## src/rtl/unidade_de_busca.sv

```systemverilog
// unidade_de_busca: instruction fetch stage with PC, req/ack memory port and FWFT prefetch FIFO.
// Latency: first mem_req one edge after reset release; with mem_ack=1, data valid one edge after request.
// Backpressure: requests issued only while FIFO has room for the in-flight word; inst_pronta pops head.
// Optional macro BUSCA_ERRO_ALINHAMENTO_EN: misaligned redirect target raises sticky
// erro_alinhamento and halts fetching; undefined, alvo[1:0] is silently zeroed.
module unidade_de_busca #(
  parameter int unsigned PROFUNDIDADE = 4,
  parameter logic [31:0] PC_RESET     = 32'h00000000
) (
  input  logic        clk,
  input  logic        rst_n,
  output logic        mem_req,
  output logic [31:0] mem_end,
  input  logic        mem_ack,
  input  logic [31:0] mem_dado,
  output logic        inst_valida,
  output logic [31:0] instrucao,
  output logic [31:0] pc_inst,
  input  logic        inst_pronta,
  input  logic        redireciona,
  input  logic [31:0] alvo
`ifdef BUSCA_ERRO_ALINHAMENTO_EN
  ,
  output logic        erro_alinhamento
`endif
);

  localparam int AW = (PROFUNDIDADE > 1) ? $clog2(PROFUNDIDADE) : 1;
  localparam logic [AW:0] LP_PROF = (AW+1)'(PROFUNDIDADE);

  typedef enum logic [1:0] {
    ST_BUSCA    = 2'd0,
    ST_DESCARTA = 2'd1,
    ST_ERRO     = 2'd2
  } estado_t;

  estado_t     r_state;
  estado_t     w_state_next;
  logic        r_mem_req;
  logic [31:0] r_mem_end;
  logic [31:0] r_alvo;
  logic [AW:0] r_wr_ptr;
  logic [AW:0] r_rd_ptr;
  logic [31:0] r_fifo_pc   [PROFUNDIDADE];
  logic [31:0] r_fifo_inst [PROFUNDIDADE];

  logic        w_xfer;
  logic        w_pendente_fica;
  logic        w_vazia;
  logic        w_pop;
  logic        w_push;
  logic        w_flush;
  logic        w_desalinhado;
  logic        w_req_next;
  logic [31:0] w_end_next;
  logic [31:0] w_alvo_next;
  logic [31:0] w_alvo_al;
  logic [AW:0] w_cnt;
  logic [AW:0] w_cnt_next;

  assign w_xfer          = r_mem_req & mem_ack;
  assign w_pendente_fica = r_mem_req & ~mem_ack;
  assign w_alvo_al       = alvo & 32'hFFFF_FFFC;
  assign w_vazia         = (r_wr_ptr == r_rd_ptr);
  assign w_cnt           = r_wr_ptr - r_rd_ptr;
  assign w_flush         = redireciona;
  // A pop coinciding with a redirect is meaningless: the FIFO is being cleared anyway.
  assign w_pop           = ~w_vazia & inst_pronta & ~redireciona;

`ifdef BUSCA_ERRO_ALINHAMENTO_EN
  assign w_desalinhado = redireciona & (alvo[1:0] != 2'b00);
`else
  assign w_desalinhado = 1'b0;
`endif

  // Next state, next fetch address, latched target and push decision.
  always_comb begin
    w_state_next = r_state;
    w_end_next   = r_mem_end;
    w_alvo_next  = r_alvo;
    w_push       = 1'b0;
    case (r_state)
      ST_BUSCA: begin
        if (w_desalinhado) begin
          w_state_next = ST_ERRO;
        end else if (redireciona) begin
          // A request that is still waiting must finish at its old address first.
          if (w_pendente_fica) begin
            w_state_next = ST_DESCARTA;
            w_alvo_next  = w_alvo_al;
          end else begin
            w_end_next = w_alvo_al;
          end
        end else if (w_xfer) begin
          w_push     = 1'b1;
          w_end_next = r_mem_end + 32'd4;
        end
      end
      ST_DESCARTA: begin
        if (w_desalinhado) begin
          w_state_next = ST_ERRO;
        end else begin
          if (redireciona) w_alvo_next = w_alvo_al;
          if (w_xfer) begin
            w_state_next = ST_BUSCA;
            w_end_next   = redireciona ? w_alvo_al : r_alvo;
          end
        end
      end
      ST_ERRO: begin
        w_state_next = ST_ERRO;
      end
      default: begin
        w_state_next = ST_BUSCA;
      end
    endcase
  end

  // Occupancy after this edge and the request-issue decision that depends on it.
  always_comb begin
    w_cnt_next = w_flush ? '0
                         : (w_cnt + {{AW{1'b0}}, w_push} - {{AW{1'b0}}, w_pop});
    w_req_next = 1'b0;
    if (w_state_next == ST_ERRO) begin
      w_req_next = w_pendente_fica;
    end else if (w_pendente_fica) begin
      w_req_next = 1'b1;
    end else begin
      w_req_next = (w_cnt_next < LP_PROF);
    end
  end

  // FSM state register.
  always_ff @(posedge clk or negedge rst_n) begin
    if (!rst_n) r_state <= ST_BUSCA;
    else        r_state <= w_state_next;
  end

  // Fetch request, address and pending redirect target.
  always_ff @(posedge clk or negedge rst_n) begin
    if (!rst_n) begin
      r_mem_req <= 1'b0;
      r_mem_end <= PC_RESET;
      r_alvo    <= '0;
    end else begin
      r_mem_req <= w_req_next;
      r_mem_end <= w_end_next;
      r_alvo    <= w_alvo_next;
    end
  end

  // FIFO pointers; a flush empties the FIFO by catching the read pointer up.
  always_ff @(posedge clk or negedge rst_n) begin
    if (!rst_n) begin
      r_wr_ptr <= '0;
      r_rd_ptr <= '0;
    end else if (w_flush) begin
      r_rd_ptr <= r_wr_ptr;
    end else begin
      if (w_push) r_wr_ptr <= r_wr_ptr + 1'b1;
      if (w_pop)  r_rd_ptr <= r_rd_ptr + 1'b1;
    end
  end

  // FIFO storage; contents are only observable through a non-empty head.
  always_ff @(posedge clk) begin
    if (w_push) begin
      r_fifo_pc[r_wr_ptr[AW-1:0]]   <= r_mem_end;
      r_fifo_inst[r_wr_ptr[AW-1:0]] <= mem_dado;
    end
  end

`ifdef BUSCA_ERRO_ALINHAMENTO_EN
  logic r_erro;
  // Sticky alignment error, cleared only by reset.
  always_ff @(posedge clk or negedge rst_n) begin
    if (!rst_n)                        r_erro <= 1'b0;
    else if (w_state_next == ST_ERRO)  r_erro <= 1'b1;
  end
  assign erro_alinhamento = r_erro;
`endif

  assign mem_req     = r_mem_req;
  assign mem_end     = r_mem_end;
  assign inst_valida = ~w_vazia;
  assign instrucao   = w_vazia ? 32'h0 : r_fifo_inst[r_rd_ptr[AW-1:0]];
  assign pc_inst     = w_vazia ? 32'h0 : r_fifo_pc[r_rd_ptr[AW-1:0]];

endmodule

```

## config.mk

```make
export PLATFORM = asap7
export DESIGN_NAME = unidade_de_busca
export DESIGN_NICKNAME = d
export VERILOG_FILES = /design/src/rtl/unidade_de_busca.sv
export SDC_FILE = /design/constraint.sdc
export NUM_CORES = 1
export LEC_CHECK = 0
export BUFFER_PORTS_ARGS = -buffer_cell BUFx2_ASAP7_75t_R
export CORE_MARGIN = 1
export CORE_UTILIZATION = 50
export CORNER = WC
export CTS_BUF_LIST = BUFx4_ASAP7_75t_R
export DETAILED_ROUTE_END_ITERATION = 8
export GPL_TIMING_DRIVEN = 0
export PLACE_DENSITY = 0.71
export SETUP_SLACK_MARGIN = 40.0
export SLEW_MARGIN = 40
export SYNTH_ARGS = -nofsm -noshare
export SYNTH_HDL_FRONTEND = slang
export SYNTH_SLANG_ARGS = --single-unit
export TNS_END_PERCENT = 100
```

## constraint.sdc

```tcl
# times in ps, capacitances in fF
create_clock -name clk -period 1425 [get_ports clk]
set_input_delay 142.5 -clock clk [delete_from_list [all_inputs] [get_ports clk]]
set_output_delay 142.5 -clock clk [all_outputs]
set_load 0.5 [all_outputs]
```

# Word level (Yosys, flattened, before mapping)
# Memories as Yosys holds them, arrays and structs flattened.
# Index checks and enable logic that the tools add are counted.
# op_classes
n_reduce_logical,6
multipliers,0
mux,25
bitwise,7
n_shift,0
n_div,0
eq_ne,9
add_sub_neg,6
magnitude_cmp,1
# op_table
operator,n
$mux 32,9
$pmux 32 s2,2
$add 32x3->32 const B,1
$mux 3,3
$mux 1,7
$add 3x1->3 const B,2
$mux 2,3
$ne 2x2->1 const B,3
$ne 3x3->1 const B,2
$pmux 2 s3,1
$and 1x1->1,4
$eq 2x2->1 const B,2
$reduce_and 4->1,1
$reduce_bool 2->1,2
$add 3x1->3,1
$eq 3x3->1,1
$lt 3x3->1 const B,1
$not 1->1,3
$reduce_and 3->1,1
$sub 3x1->3,1
$sub 3x3->3,1
$eq 2x1->1 const B,1
$logic_not 2->1,1
$reduce_and 2->1,1
# word_totals
output_inout_bits,98
n_memories,2
input_bits,69
latchBits,0
romBits,0
mem_bits_rw,256
register_bits,73
elab_cells,62
# memory_table
name,words,word_bits,read_ports,rd_clocked_by_memory_dff,wr,line,source
r_fifo_inst,4,32,1,0,1,45,logic [31:0] r_fifo_inst [PROFUNDIDADE];
r_fifo_pc,4,32,1,0,1,44,logic [31:0] r_fifo_pc [PROFUNDIDADE];

# Logic depth before layout (Yosys ltp)
# Gate-level depths: netlist (run 1).
# logic_depth
ltp_word,10
ltp_mapped,12
ltp_nobuf,10

# Worst setup path before layout (run 1)
# No wires, ideal clock.
# synth_timing
path_type,register -> register
startpoint,register r_rd_ptr[1]
endpoint,"register r_mem_req, in the netlist mem_req"
stages_incl_launch_ff,13
slack_ps,810.1
setup_time_ps,12.0
arrival_ps,602.9
path_cell_list,DFFASRHQNx1 -> BUFx2 -> XOR2x2 -> OR3x1 -> BUFx2 -> AND3x1 -> FAx1 -> FAx1 -> INVx1 -> NAND2x1 -> OR3x1 -> AO21x1 -> AO21x1
# synth_between
elab_chain_len,9
word_cells_on_any_way,11
# synth_lines
item,line,source
start: declaration,43,logic [AW:0] r_rd_ptr;
start signal: assignment,158,r_rd_ptr <= r_wr_ptr;
start signal: assignment,161,if (w_pop) r_rd_ptr <= r_rd_ptr + 1'b1;
branches (longest 4 deep; another with $sub 3x3->3),--,
$sub 3x1->3 *,122,": (w_cnt + {{AW{1'b0}}, w_push} - {{AW{1'b0}}, w_pop});"
$mux 3 *,121,w_cnt_next = w_flush ? '0
$lt 3x3->1 *,129,w_req_next = (w_cnt_next < LP_PROF);
$mux 1 *,126,end else if (w_pendente_fica) begin
$mux 1 *,124,if (w_state_next == ST_ERRO) begin
net w_req_next,54,logic w_req_next;
end signal: assignment,146,r_mem_req <= w_req_next;
end: declaration,39,logic r_mem_req;
# Mark *: on every way through the listed nets, which the timed path passes.
# A chain may end at the register's enable or synchronous reset.

# Worst setup path after layout (run 1)
# layout_timing
startpoint,register r_wr_ptr[0]
endpoint,output port pc_inst[17]
# layout_between
elab_chain_len,2
# layout_lines
item,line,source
start: declaration,42,logic [AW:0] r_wr_ptr;
start signal: assignment,160,if (w_push) r_wr_ptr <= r_wr_ptr + 1'b1;
$eq 3x3->1,64,assign w_vazia = (r_wr_ptr == r_rd_ptr);
$mux 32,187,assign pc_inst = w_vazia ? 32'h0 : r_fifo_pc[r_rd_ptr[AW-1:0]];
end: declaration,18,"output logic [31:0] pc_inst,"
# Every way passes these cells.

==> results of run 1 <==
[final cells by class]
type | instances | area share (%)
Clock buffer | 91 | 3.48
Timing Repair Buffer | 173 | 4.94
Tie cell | 73 | 1.20
Inverter | 185 | 3.03
Multi-Input combinational cell | 1151 | 42.2
Clock inverter | 15 | 0.350
Sequential cell | 329 | 38.4
Tap cell | 160 | 1.75
Buffer | 163 | 4.63
[power by group]
group | total, mW | internal [mW] | switching [mW]
Combinational | 0.592 | 0.327 | 0.263
Clock | 0.171 | 0.0908 | 0.0804
Sequential | 0.454 | 0.393 | 0.0602
Total | 1.22 | 0.810 | 0.404
[cells in the mapped netlist (all sizes together)]
| library cell | n |
|---|---|
| NAND2 | 272 |
| DFFHQN | 256 |
| OA21 | 211 |
| INV | 185 |
| AO21 | 179 |
| BUF | 163 |
| OA211 | 143 |
| NOR2 | 113 |
| AND2 | 76 |
| DFFASRHQN | 73 |
| OR3 | 28 |
| OR4 | 21 |
| AND3 | 18 |
| AOI21 | 14 |
| OAI21 | 14 |
| XNOR2 | 11 |
| OR5 | 8 |
| AO32 | 6 |
| OAI22 | 6 |
| OR2 | 5 |
| AO221 | 4 |
| XOR2 | 4 |
| AND5 | 3 |
| AOI221 | 3 |
| AOI211 | 2 |
| AOI22 | 2 |
| FA | 2 |
| OA31 | 2 |
| AND4 | 1 |
| AO222 | 1 |
| AO22 | 1 |
| NAND3 | 1 |
| TIEHI | 1 |
[through the flow]
stage	setup slack, ps	power, mW
finish	634	1.22
global route	605	1.26
CTS	629	1.22
detailed placement	741	1.05
global placement	747	1.05
floorplan	810	0.908
[sequential cells by signal, indices dropped and copies added (netlist names)]
register	flops
mem_end	32
r_state	2
r_rd_ptr	3
r_wr_ptr	3
r_alvo	32
r_fifo_inst	128
r_fifo_pc	128
mem_req	1
[worst paths after layout]
path / from / endpoint / slack (ps)
worst max-delay path: r_wr_ptr[0]$_DFFE_PN0P_ / pc_inst[17] / 634
worst max register to register: r_rd_ptr[1]$_DFFE_PN0P_ / mem_req$_DFF_PN0_ / 732
min in group asynchronous: rst_n / r_alvo[18]$_DFFE_PN0P_ / 28
worst min-delay path: alvo[12] / r_alvo[12]$_DFFE_PN0P_ / 17
worst min register to register: r_alvo[0]$_DFFE_PN0P_ / mem_end[0]$_DFFE_PN0P_ / 83
max in group asynchronous: rst_n / r_alvo[29]$_DFFE_PN0P_ / 1354
[per-layer routing]
metal / track usage (%) / routed length (um) / vias up
M1: - / - / 6612
M2: 27.4 / 2110 / 9597
M3: 24.7 / 2770 / 1115
M4: 3.02 / 564 / 174
M5: 2.65 / 177 / 0
M6: 0 / 0 / 0
M7: 0 / 0 / -
[logic make-up after synthesis]
logic type	after synthesis	synth area share [%]
simple gates	546	20.6
other cells	1	0.0186
flops	329	43.5
xor+xnor	15	1.02
buf+inv	348	8.68
fa+ha+maj	2	0.173
compound gates	588	26.0
[timing repair]
| action | CTS | global route |
|---|---|---|
| setup endpoints to repair | 0 | 0 |
| endpoints found under the hold margin | 9 | 5 |
| hold buffers | 2 | 5 |
[worst register-to-register path, delay by kind of cell, from the launching register on]
family | cells | stage delay [ps]
compound gates | 2 | 71
xor+xnor | 1 | 45
fa+ha+maj | 2 | 119
flops | 1 | 111
simple gates | 4 | 170
buf+inv | 3 | 144
==> flow_results.org, run 1 <==
** STA
- Transition at the pin with the smallest max-transition slack :: 178 ps
- Final Max Slew Viols :: 0
- Setup Total Neg Slack :: 0 ps
- The worst path uses 55.5% of the clock period.
- Timing would allow up to 1260 MHz.
- Across the routed clock network, the largest skew measured is 12.7 ps.
- Clock period minus worst slack :: 791 ps
- Setup violations, final :: 0
- The final-report hold violation count is 0.
- Worst Hold Slack :: 16.5 ps
- Setup repair after global routing left no endpoint under its margin.
- Tightest slew margin relative to the limit :: 44.5%

** Global routing
- Remaining Overflow, GRT :: 0
- In the global route stage, overall resource usage came out at 11.9%.
- Vias in the first global route :: 15903
- Entering global routing, the biggest net connects 34 pins.
- First-pass GRT wire length :: 8520 um

** Place
- Gpl congestion :: 0.576
- Detailed-placement wirelength estimate :: 4100 um
- Once placement finished, the instance area stood at 256 um2.
- Placed cells :: 2227
- Input and output buffers added on the ports amount to 164.

** Synthesis
- In this run, synthesis produced a sequential element count of 329.
- After synthesis, the netlist uses 38 different library cells.
- The mapped netlist covers 235 um2.
- The synthesized design spends more area on one cell type than any other, namely DFFHQNx1.
- Average footprint of a synthesized cell :: 0.129 um2
- Summed over its instances, the top area cell type makes up 31.7% of the synthesized netlist area.
- Summing the sequential cell areas from Yosys gives 43.5% of the chip area.
- Gate Count Post-Synth :: 1829
- For this run, the number of Yosys warnings is 1.
- After synthesis, the cell types taking the most area are DFFHQNx1 32%, DFFASRHQNx1 12%, NAND2x1 10%, OA21x2 9.1%, OA211x2 7.1%.

** Run status
- The flow ran to the end, and the final reports show no timing, DRC or antenna violations.

** Layout
- Area taken by multi-input logic gates :: 113 um2
- At the end of the flow, the number of nets in the layout was 2205.
- Layout fillers :: 2534
- Final std cells w/o fill :: 2340
- From synthesis to final layout, the design area changed by 13.3%.
- Of the cells placed in the final design, the portion with a size suffix greater than 1 is 41.1%.
- The library cell used most frequently in the layout, excluding fill and tap cells, is BUFx2.
- Final standard cell utilization of the core :: 57.0%
- In the final layout, flip-flops and latches occupy 102 um2.
- The finished cells cover 267 um2.
- The repair_antennas step left the layout with diodes totalling 0.
- In the layout the commonest cells are 320 x BUFx2, 272 x NAND2x1, 256 x DFFHQNx1.

** Clock network
- The clock reaches the later pin of the worst-skew pair after 157 ps.
- The tree is rooted in a BUFx4.
- Number of clock buffers inserted by TritonCTS :: 58
- H-tree depth :: 2
- Clock-pin slew was measured on the worst setup and hold paths at 29 ps.
- After clock tree synthesis, the setup repair step added 0 buffers.
- Number of cells upsized or downsized after cts :: 0
- Number of clock sinks :: 329
- The clock passes through at most 3 buffers.
- TritonCTS built the clock tree.

** Worst hold path
- Hold path cells :: 2
- Type of the worst min-delay path :: in -> reg

** Pwr
- Total power divided by cell area :: 4560 nW/um2
- Maximum ir drop on the vdd rail :: 2680 uV
- The analysis attributes to cell leakage a power of 2870 nW.

** Route
- Once detail routing completed, the nets flagged for antenna violations numbered 0.
- Before antenna repair, the detailed router went through 4 iterations.
- Drt initial violations :: 389
- Detailed-route wire length per cell :: 2.40 um
- After detailed routing, the number of remaining DRC violations is 0.
- Summing over every cut layer, the via total after detailed routing is 17498.
- Using the TritonRoute via totals, the vias-per-cell ratio works out to 7.48.
- Summed over all layers, the routed wires come to 5630 um.

** Critical path
- Slowest-stage cell, CP :: DFFASRHQNx1
- Along the worst path, the maximum fanout reaches 10.
- The worst setup path is captured at an output pin.
- Kind of start point of the critical path :: flop
- Worst path buffer plus inverter count :: 4
- Largest stage delay on the critical path :: 107 ps
- For the worst setup path, the data required time is 1283 ps.
- The critical path is of the reg -> out type.
- Critical-path cell list :: BUFx2, XOR2x2, OR3x1, BUFx2, BUFx2, OA21x2, BUFx2
- Crit-path leading delay family :: buffers and inverters
- Data on the critical path arrives at its endpoint at 648 ps.
- Counting cells, the worst reg-to-reg path comes to 12.
- In this run the number of cells on the critical path is 7.
- Library cell appearing most often on the critical path :: BUFx2

** Floorplan
- Die ar. :: 562 um2
- Core area :: 468 um2
- Initial standard-cell utilization of the core :: 50.3%
- Floorplan row count :: 80
- I/O pin total :: 167
- Overall die height :: 23.7 um
- Chip Width :: 23.7 um

** Job
- Across the run, the number of max-cap violations was 0.
Power figures use the tool's default switching activity.
==> run 2: changes to the inputs <==
Settings changed: PLACE_DENSITY 0.71 to 0.73.
Clock period 1425 ps to 650 ps, I/O delays scaled along.
==> run 2 against run 1 <==
Net effect: utilization is 3.7 points higher; register-to-register slack worse by 720 ps; clock power is 110% higher; critical path type is now reg -> reg; critical endpoint is now mem_req$_DFF_PN0_; largest power group unchanged.
==> flow_results.org, run 2 (synthesized netlist as in run 1, its figures left out) <==
** Run status
- The flow ran to the end, and the final reports show no timing, DRC or antenna violations.

** Global routing
- Remaining Overflow, GRT :: 0
- Global routing consumed, on the M3 layer, 26.1% of the routing resources.
- Vias in the first global route :: 17053
- Entering global routing, the biggest net connects 33 pins.
- Total global-route track usage :: 12.3%
- Global routing used 28.0% of the available M2 tracks.
- The layer flagged by global routing as most heavily used is M2.
- In the global route stage, M4 resource usage came out at 2.85%.
- The first global-routing pass estimated 8910 um of wire.

** Critical path
- Kind of start point of the critical path :: flop
- At the worst endpoint, the required time is 771 ps.
- In this run the critical register-to-register path is launched from r_rd_ptr[1]$_DFFE_PN0P_.
- For this design, the slowest cell found on the critical path is DFFASRHQNx1.
- The worst setup path is of the reg -> reg kind.
- Data on the critical path arrives at its endpoint at 762 ps.
- STA classifies the critical path endpoint as a flop.
- Along the worst path, the maximum fanout reaches 7.
- The critical path starts at r_rd_ptr[1]$_DFFE_PN0P_.
- The signal on the critical path passes through BUFx3, XOR2x2, OR3x2, BUFx6f, AND3x1, FAx1, FAx1, INVx1, NAND2x1, OR3x1, AO21x1, AO21x1.
- Largest stage delay on the critical path :: 99 ps

** Clock network
- Number of clock sinks :: 329
- H-tree depth :: 2
- TritonCTS built the clock tree.
- In this run the deepest clock path goes through 3 buffers.
- Counting the buffers created by CTS gives 58.
- CTS clk-pin slew, worst paths :: 28 ps
- Clk Tree Root Cell :: BUFx4
- Clock latency reported for the late side of the worst-skew pair :: 157 ps

** STA
- Headroom to the max-slew limit came out at 45.6%.
- Crit share post-route :: 98.5%
- In the final timing run, aggregate negative setup slack is 0 ps.
- At the pin with the least slew margin, the transition time is 174 ps.
- Setup violations, final :: 0
- Worst clock skew on the final layout :: 12.6 ps
- Subtracting the final worst setup slack from the clock period gives 641 ps.
- The final-report max-slew violation count is 0.
- Static timing analysis puts the maximum clock frequency at 1560 MHz.
- The final-report hold violation count was 0.
- Setup repair after global routing missed its margin :: true

** Layout
- Ratio of cells with drive above 1 in the final layout :: 46.4%
- Fin area :: 284 um2
- Final standard cell utilization of the core :: 60.7%
- The multi-input combinational cells in the finished layout cover a total of 113 um2.
- Leaving out fill and tap cells, the most frequent cell in the layout is BUFx2.
- Area Growth Syn to Fin :: 20.5%
- Once layout is complete, the cells apart from fillers number 2560.
- Summing all flip-flop and latch instances after layout gives 102 um2.
- Layout fillers :: 2399
- The library cells used most frequently in the layout, excluding fill and tap cells, are 518 x BUFx2, 272 x NAND2x1, 256 x DFFHQNx1.
- For this run, the post-layout net count is 2428.
- The number of antenna diodes in the final layout is 0.

** Floorplan
- The die is 23.7 um tall.
- Initial standard-cell utilization of the core :: 50.3%
- Floorplan row count :: 80
- Chip Width :: 23.7 um
- The floorplan step defined a core boundary enclosing 468 um2.
- The floorplan step defined a die boundary enclosing 562 um2.
- During I/O placement, the number of pins put on the boundary was 167.

** Route
- Number of vias in the routed layout :: 18417
- In this run the remaining antenna-violating nets after routing total 0.
- Number of optimization iterations in the first detailed-route pass :: 4
- After detailed routing, the number of vias per cell comes to 7.19.
- Routed WL :: 5830 um
- Dividing the detail-routed wire length by the instance count gives 2.28 um.
- Drt initial violations :: 318
- Remaining DRCs :: 0

** Pwr
- Power spread over the standard cell area amounts to 9660 nW/um2.
- Maximum ir drop on the vdd rail :: 5430 uV
- Summed over all cells, the static leakage comes to 3110 nW.
- Total power draw :: 2.74 mW

** Place
- Routability-driven placement finished with a final weighted congestion of 0.568.
- Summing all placed instances gives a cell area of 256 um2.
- Placed cells :: 2227
- The HPWL after detailed placement is 4120 um.
- Port bufs :: 164

** Worst hold path
- The worst hold path belongs to the class in -> reg.
- HP Start :: alvo[21]

** Job
- Across the run, the number of max-cap violations was 0.
## run 2: changes by cell type in the layout (fill, tap and decap cells not counted)
cell	delta
BUFx4	-2
INVx3	-2
BUFx3	+7
BUFx6f	+10
OR3x1	-1
OR3x2	+1
INVx1	+5
BUFx2	+198
BUFx4f	+8
INVx2	-4
## run 2: path summary, 6_finish.rpt
| kind | endpoint | slack (ps) | cells past startpoint |
|---|---|---|---|
| min in group asynchronous | mem_end[27]$_DFFE_PN0P_ | 18 | 5 |
| min | mem_end[21]$_DFFE_PN0P_ | 14 | 4 |
| max reg2reg | mem_req$_DFF_PN0_ | 9 | 12 |
| max | mem_req$_DFF_PN0_ | 9 | 12 |
| min reg2reg | mem_end[1]$_DFFE_PN0P_ | 84 | 1 |
| max in group asynchronous | mem_end[5]$_DFFE_PN0P_ | 507 | 6 |
## run 2: final cells by class
type / count / share of cell area, %
Buffer: 163 / 4.76
Clock buffer: 89 / 3.20
Clock inverter: 14 / 0.272
Inverter: 185 / 2.85
Multi-Input combinational cell: 1151 / 39.7
Sequential cell: 329 / 36.1
Tap cell: 160 / 1.64
Tie cell: 73 / 1.13
Timing Repair Buffer: 396 / 10.4
## run 2: stage by stage
stage / hold slack (ps) / setup slack (ps)
after floorplan: 36.8 / 40.5
after global placement: 83.1 / -18.2
after detailed placement: 65.2 / -26.4
after CTS: 0.152 / 30.6
after global routing: -0.877 / 4.12
final: 14.2 / 9.46
## run 2: report_power, final
group          switching (mW)  total [mW]  internal [mW]
sequential              0.131       0.993          0.861
clock                   0.173       0.367          0.194
combinational           0.602        1.38          0.777
total                   0.906        2.74           1.83
## run 2: timing repair
item	in CTS	in global routing
endpoints found under the hold margin	258	3
cloned	0	0
pin swaps	6	1
setup endpoints to repair	66	83
setup buffers	7	0
resized for setup	38	13
hold buffers	220	3
## run 2: critical path, delay by kind of cell (launching register included)
kind	cells	cell delay (ps)
compound gates	2	78
xor+xnor	1	43
fa+ha+maj	2	115
buf+inv	3	111
flops	1	99
simple gates	4	156
## run 2: routing by layer
layer / vias up / wire length, um
M1: 7055 / -
M3: 1187 / 2910
M6: 2 / 0
M4: 172 / 649
M5: 2 / 163
M2: 9999 / 2100
M7: - / 2
==> run 3: changes to the inputs <==
Settings changed: BUFFER_PORTS_ARGS -buffer_cell BUFx2_ASAP7_75t_R to default, DONT_BUFFER_PORTS from default to 1, PLACE_DENSITY 0.73 to 0.7, REMOVE_ABC_BUFFERS from default to 1.
==> run 3 against run 2 <==
Net effect: flip-flop and latch count unchanged; register-to-register slack lost 9 ps; worst setup slack got worse by 9.4 ps; combinational power is 5% higher; non-clock buffer count grew 19; sequential share of layout area decreased by 1.7 points; utilization grew 3.0 points; first-iteration DRC count up 22%; critical path depth decreased by 3; clock power increased by 2%; largest cell class unchanged.
==> flow_results.org, run 3 (synthesized netlist as in run 1, its figures left out) <==
** Critical path
- Required time of the worst setup path :: 585 ps
- Library cell appearing most often on the critical path :: BUFx6f
- Setup crit end kind :: output pin
- Along the worst path, the maximum fanout reaches 6.
- For this run, the slowest stage of the critical path takes 97 ps.
- Together, buffers and inverters on the worst path number 6.
- For the worst setup path, the data arrival time is 585 ps.
- The kind of cell with the highest combined delay along the critical path is buffers and inverters.
- The critical path goes through BUFx3, BUFx6f, XOR2x2, OR3x2, BUFx6f, BUFx3, BUFx6f, BUFx4f, OA21x2.
- The worst setup path is launched from a flop.
- The setup path with the least slack is of type reg -> out.
- Slowest-stage cell, CP :: DFFASRHQNx1

** Global routing
- For this run, global-route usage on M2 was measured as 27.0%.
- Total global-route track usage :: 12.1%
- The number of global-route vias before repair is 17234.
- In the global route stage, M4 resource usage came out at 3.91%.
- M3 routing resource usage after global routing :: 25.6%
- GRT Max-Usage Layer :: M2
- Remaining Overflow, GRT :: 0
- The first global-routing pass estimated 8850 um of wire.
- Entering global routing, the biggest net connects 74 pins.

** Layout
- Cells with a size suffix above 1 make up 47.7% of the layout.
- At the end of the flow, the number of nets in the layout was 2447.
- Number of diodes :: 0
- Once layout is complete, the cells apart from fillers number 2581.
- Area Growth Syn to Fin :: 26.4%
- Cells fill 63.6% of the core in the end.
- Most common cell after layout, fill and taps aside :: BUFx2
- Commonest non-fill, non-tap cells in the layout :: 343 x BUFx2, 263 x NAND2x1, 256 x DFFHQNx1
- Layout fillers :: 2202

** Floorplan
- Overall die height :: 23.7 um
- The die covers 562 um2.
- Pin placement for this block handled 167 I/O pins.
- In this run the core area contains 80 standard-cell rows.
- For this configuration, the core starts out at a cell density of 50.3%.
- Core area :: 468 um2
- Chip Width :: 23.7 um

** STA
- Tightest slew margin relative to the limit :: 46.6%
- Setup violations remaining at the end of the flow were counted as 0.
- Final Max Slew Viols :: 0
- Endpoints failing hold :: 0
- Setup total negative slack on the finished layout was measured at 0 ps.
- Setup repair after global routing could not meet its margin everywhere.
- Peak clock frequency supported by timing :: 1540 MHz
- Counting I/O delays and the setup requirement, the final critical path takes 650 ps.
- For the pin with the worst max-slew slack, the measured transition is 171 ps.
- Crit share post-route :: 100%
- Worst clock skew on the final layout :: 12.2 ps

** Pwr
- Share of total power consumed by net switching :: 32.0%
- Net load switching power :: 0.916 mW
- The internal power of the cells totals 1.94 mW.
- Total power divided by cell area :: 9610 nW/um2
- Combinational cells account for 50.8% of the total power.
- In this run, flip-flops and latches consume 36.1% of the power.
- The worst-case IR drop observed on VDD is 6340 uV.
- Clock share of power :: 13.1%
- Summed over all cells, the static leakage comes to 3560 nW.

** Place
- Placed cells :: 2099
- Port bufs :: 0
- At the end of routability-driven placement, the weighted congestion stood at 0.537.
- Detailed-placement wirelength estimate :: 3810 um

** Clock network
- Number of clock sinks :: 329
- Clock latency on the worst-skew pair, taken at its later pin, is 153 ps.
- Number of clock buffers inserted by TritonCTS :: 58
- TritonCTS clock tree :: built
- Bufs on Longest Clock Path :: 3
- H-tree depth :: 2
- After clock tree synthesis, the clock-pin slew on the worst setup and hold paths is 29 ps.
- Clk Tree Root Cell :: BUFx4

** Route
- Via density :: 7.17
- Number of optimization iterations in the first detailed-route pass :: 4
- The count of nets left with antenna violations once routing finished came out at 0.
- Routed WL :: 5750 um
- The detailed router finished its first iteration with 388 violations.
- Dividing the detail-routed wire length by the instance count gives 2.23 um.
- After detailed routing, the number of remaining DRC violations is 0.
- Summing over every cut layer, the via total after detailed routing is 18511.

** Run status
- Outcome :: finished, final reports clean

** Worst hold path
- Type of the worst min-delay path :: in -> reg

** Job
- Max-cap violations :: 0
-- run 3: routing by layer --
metal	up-vias	wire length (um)	share of wire (%)
M7	-	0	0
M6	0	0	0
M5	2	147	2.6
M4	150	721	13
M3	1210	2870	50
M2	10054	2010	35
M1	7095	-	-
-- run 3: power by group through the flow --
stage	registers [mW]	clock network [mW]	logic (mW)
final	1.03	0.376	1.45
after global routing	1.04	0.397	1.52
after CTS	1.03	0.377	1.42
after detailed placement	1.05	0	1.15
after global placement	1.10	0	0.986
after floorplan	1.05	0	0.867
-- run 3: repair_timing --
action	4_1_cts	5_1_grt
endpoints found under the setup margin	167	81
pin swaps	9	23
endpoints found under the hold margin	270	26
setup buffers	55	15
hold buffers	297	6
cloned	2	0
-- run 3: final timing paths --
kind / startpoint / to / depth (start not counted) / slack, ps
hold / removal: alvo[17] / mem_end[17]$_DFFE_PN0P_ / 5 / 16
max in group asynchronous: rst_n / mem_end[12]$_DFFE_PN0P_ / 5 / 557
setup reg to reg: r_rd_ptr[1]$_DFFE_PN0P_ / mem_req$_DFF_PN0_ / 14 / 0.7
min in group asynchronous: rst_n / mem_end[1]$_DFFE_PN0P_ / 5 / 30
hold reg to reg: r_alvo[1]$_DFFE_PN0P_ / mem_end[1]$_DFFE_PN0P_ / 1 / 84
setup / recovery: r_rd_ptr[1]$_DFFE_PN0P_ / pc_inst[31] / 9 / 0.1
-- run 3: worst min-delay path, stage by stage --
cell	delay (ps)
BUFx2	23
BUFx2	29
NAND2x1	18
AND3x1	38
AOI221x1	20
-- run 3: metrics by stage --
stage	instance area (um2)	setup slack [ps]	hold WS (ps)	power (mW)
2_1_floorplan	226	-1611	36.8	1.92
3_3_place_gp	231	-2172	38.8	2.09
3_5_place_dp	250	-114	38.9	2.20
4_1_cts	294	-4.13	0.419	2.83
5_1_grt	298	-28.0	1.60	2.96
6_report	298	0.109	15.7	2.86
-- run 3: area by class of cell --
type | instances | area [um2] | area share [%]
Multi-Input combinational cell | 1151 | 113 | 38.1
Tap cell | 160 | 4.67 | 1.57
Clock buffer | 93 | 9.49 | 3.19
Timing Repair Buffer | 578 | 55.6 | 18.7
Inverter | 185 | 8.30 | 2.79
Tie cell | 73 | 3.19 | 1.07
Sequential cell | 329 | 102 | 34.4
Clock inverter | 12 | 0.700 | 0.235
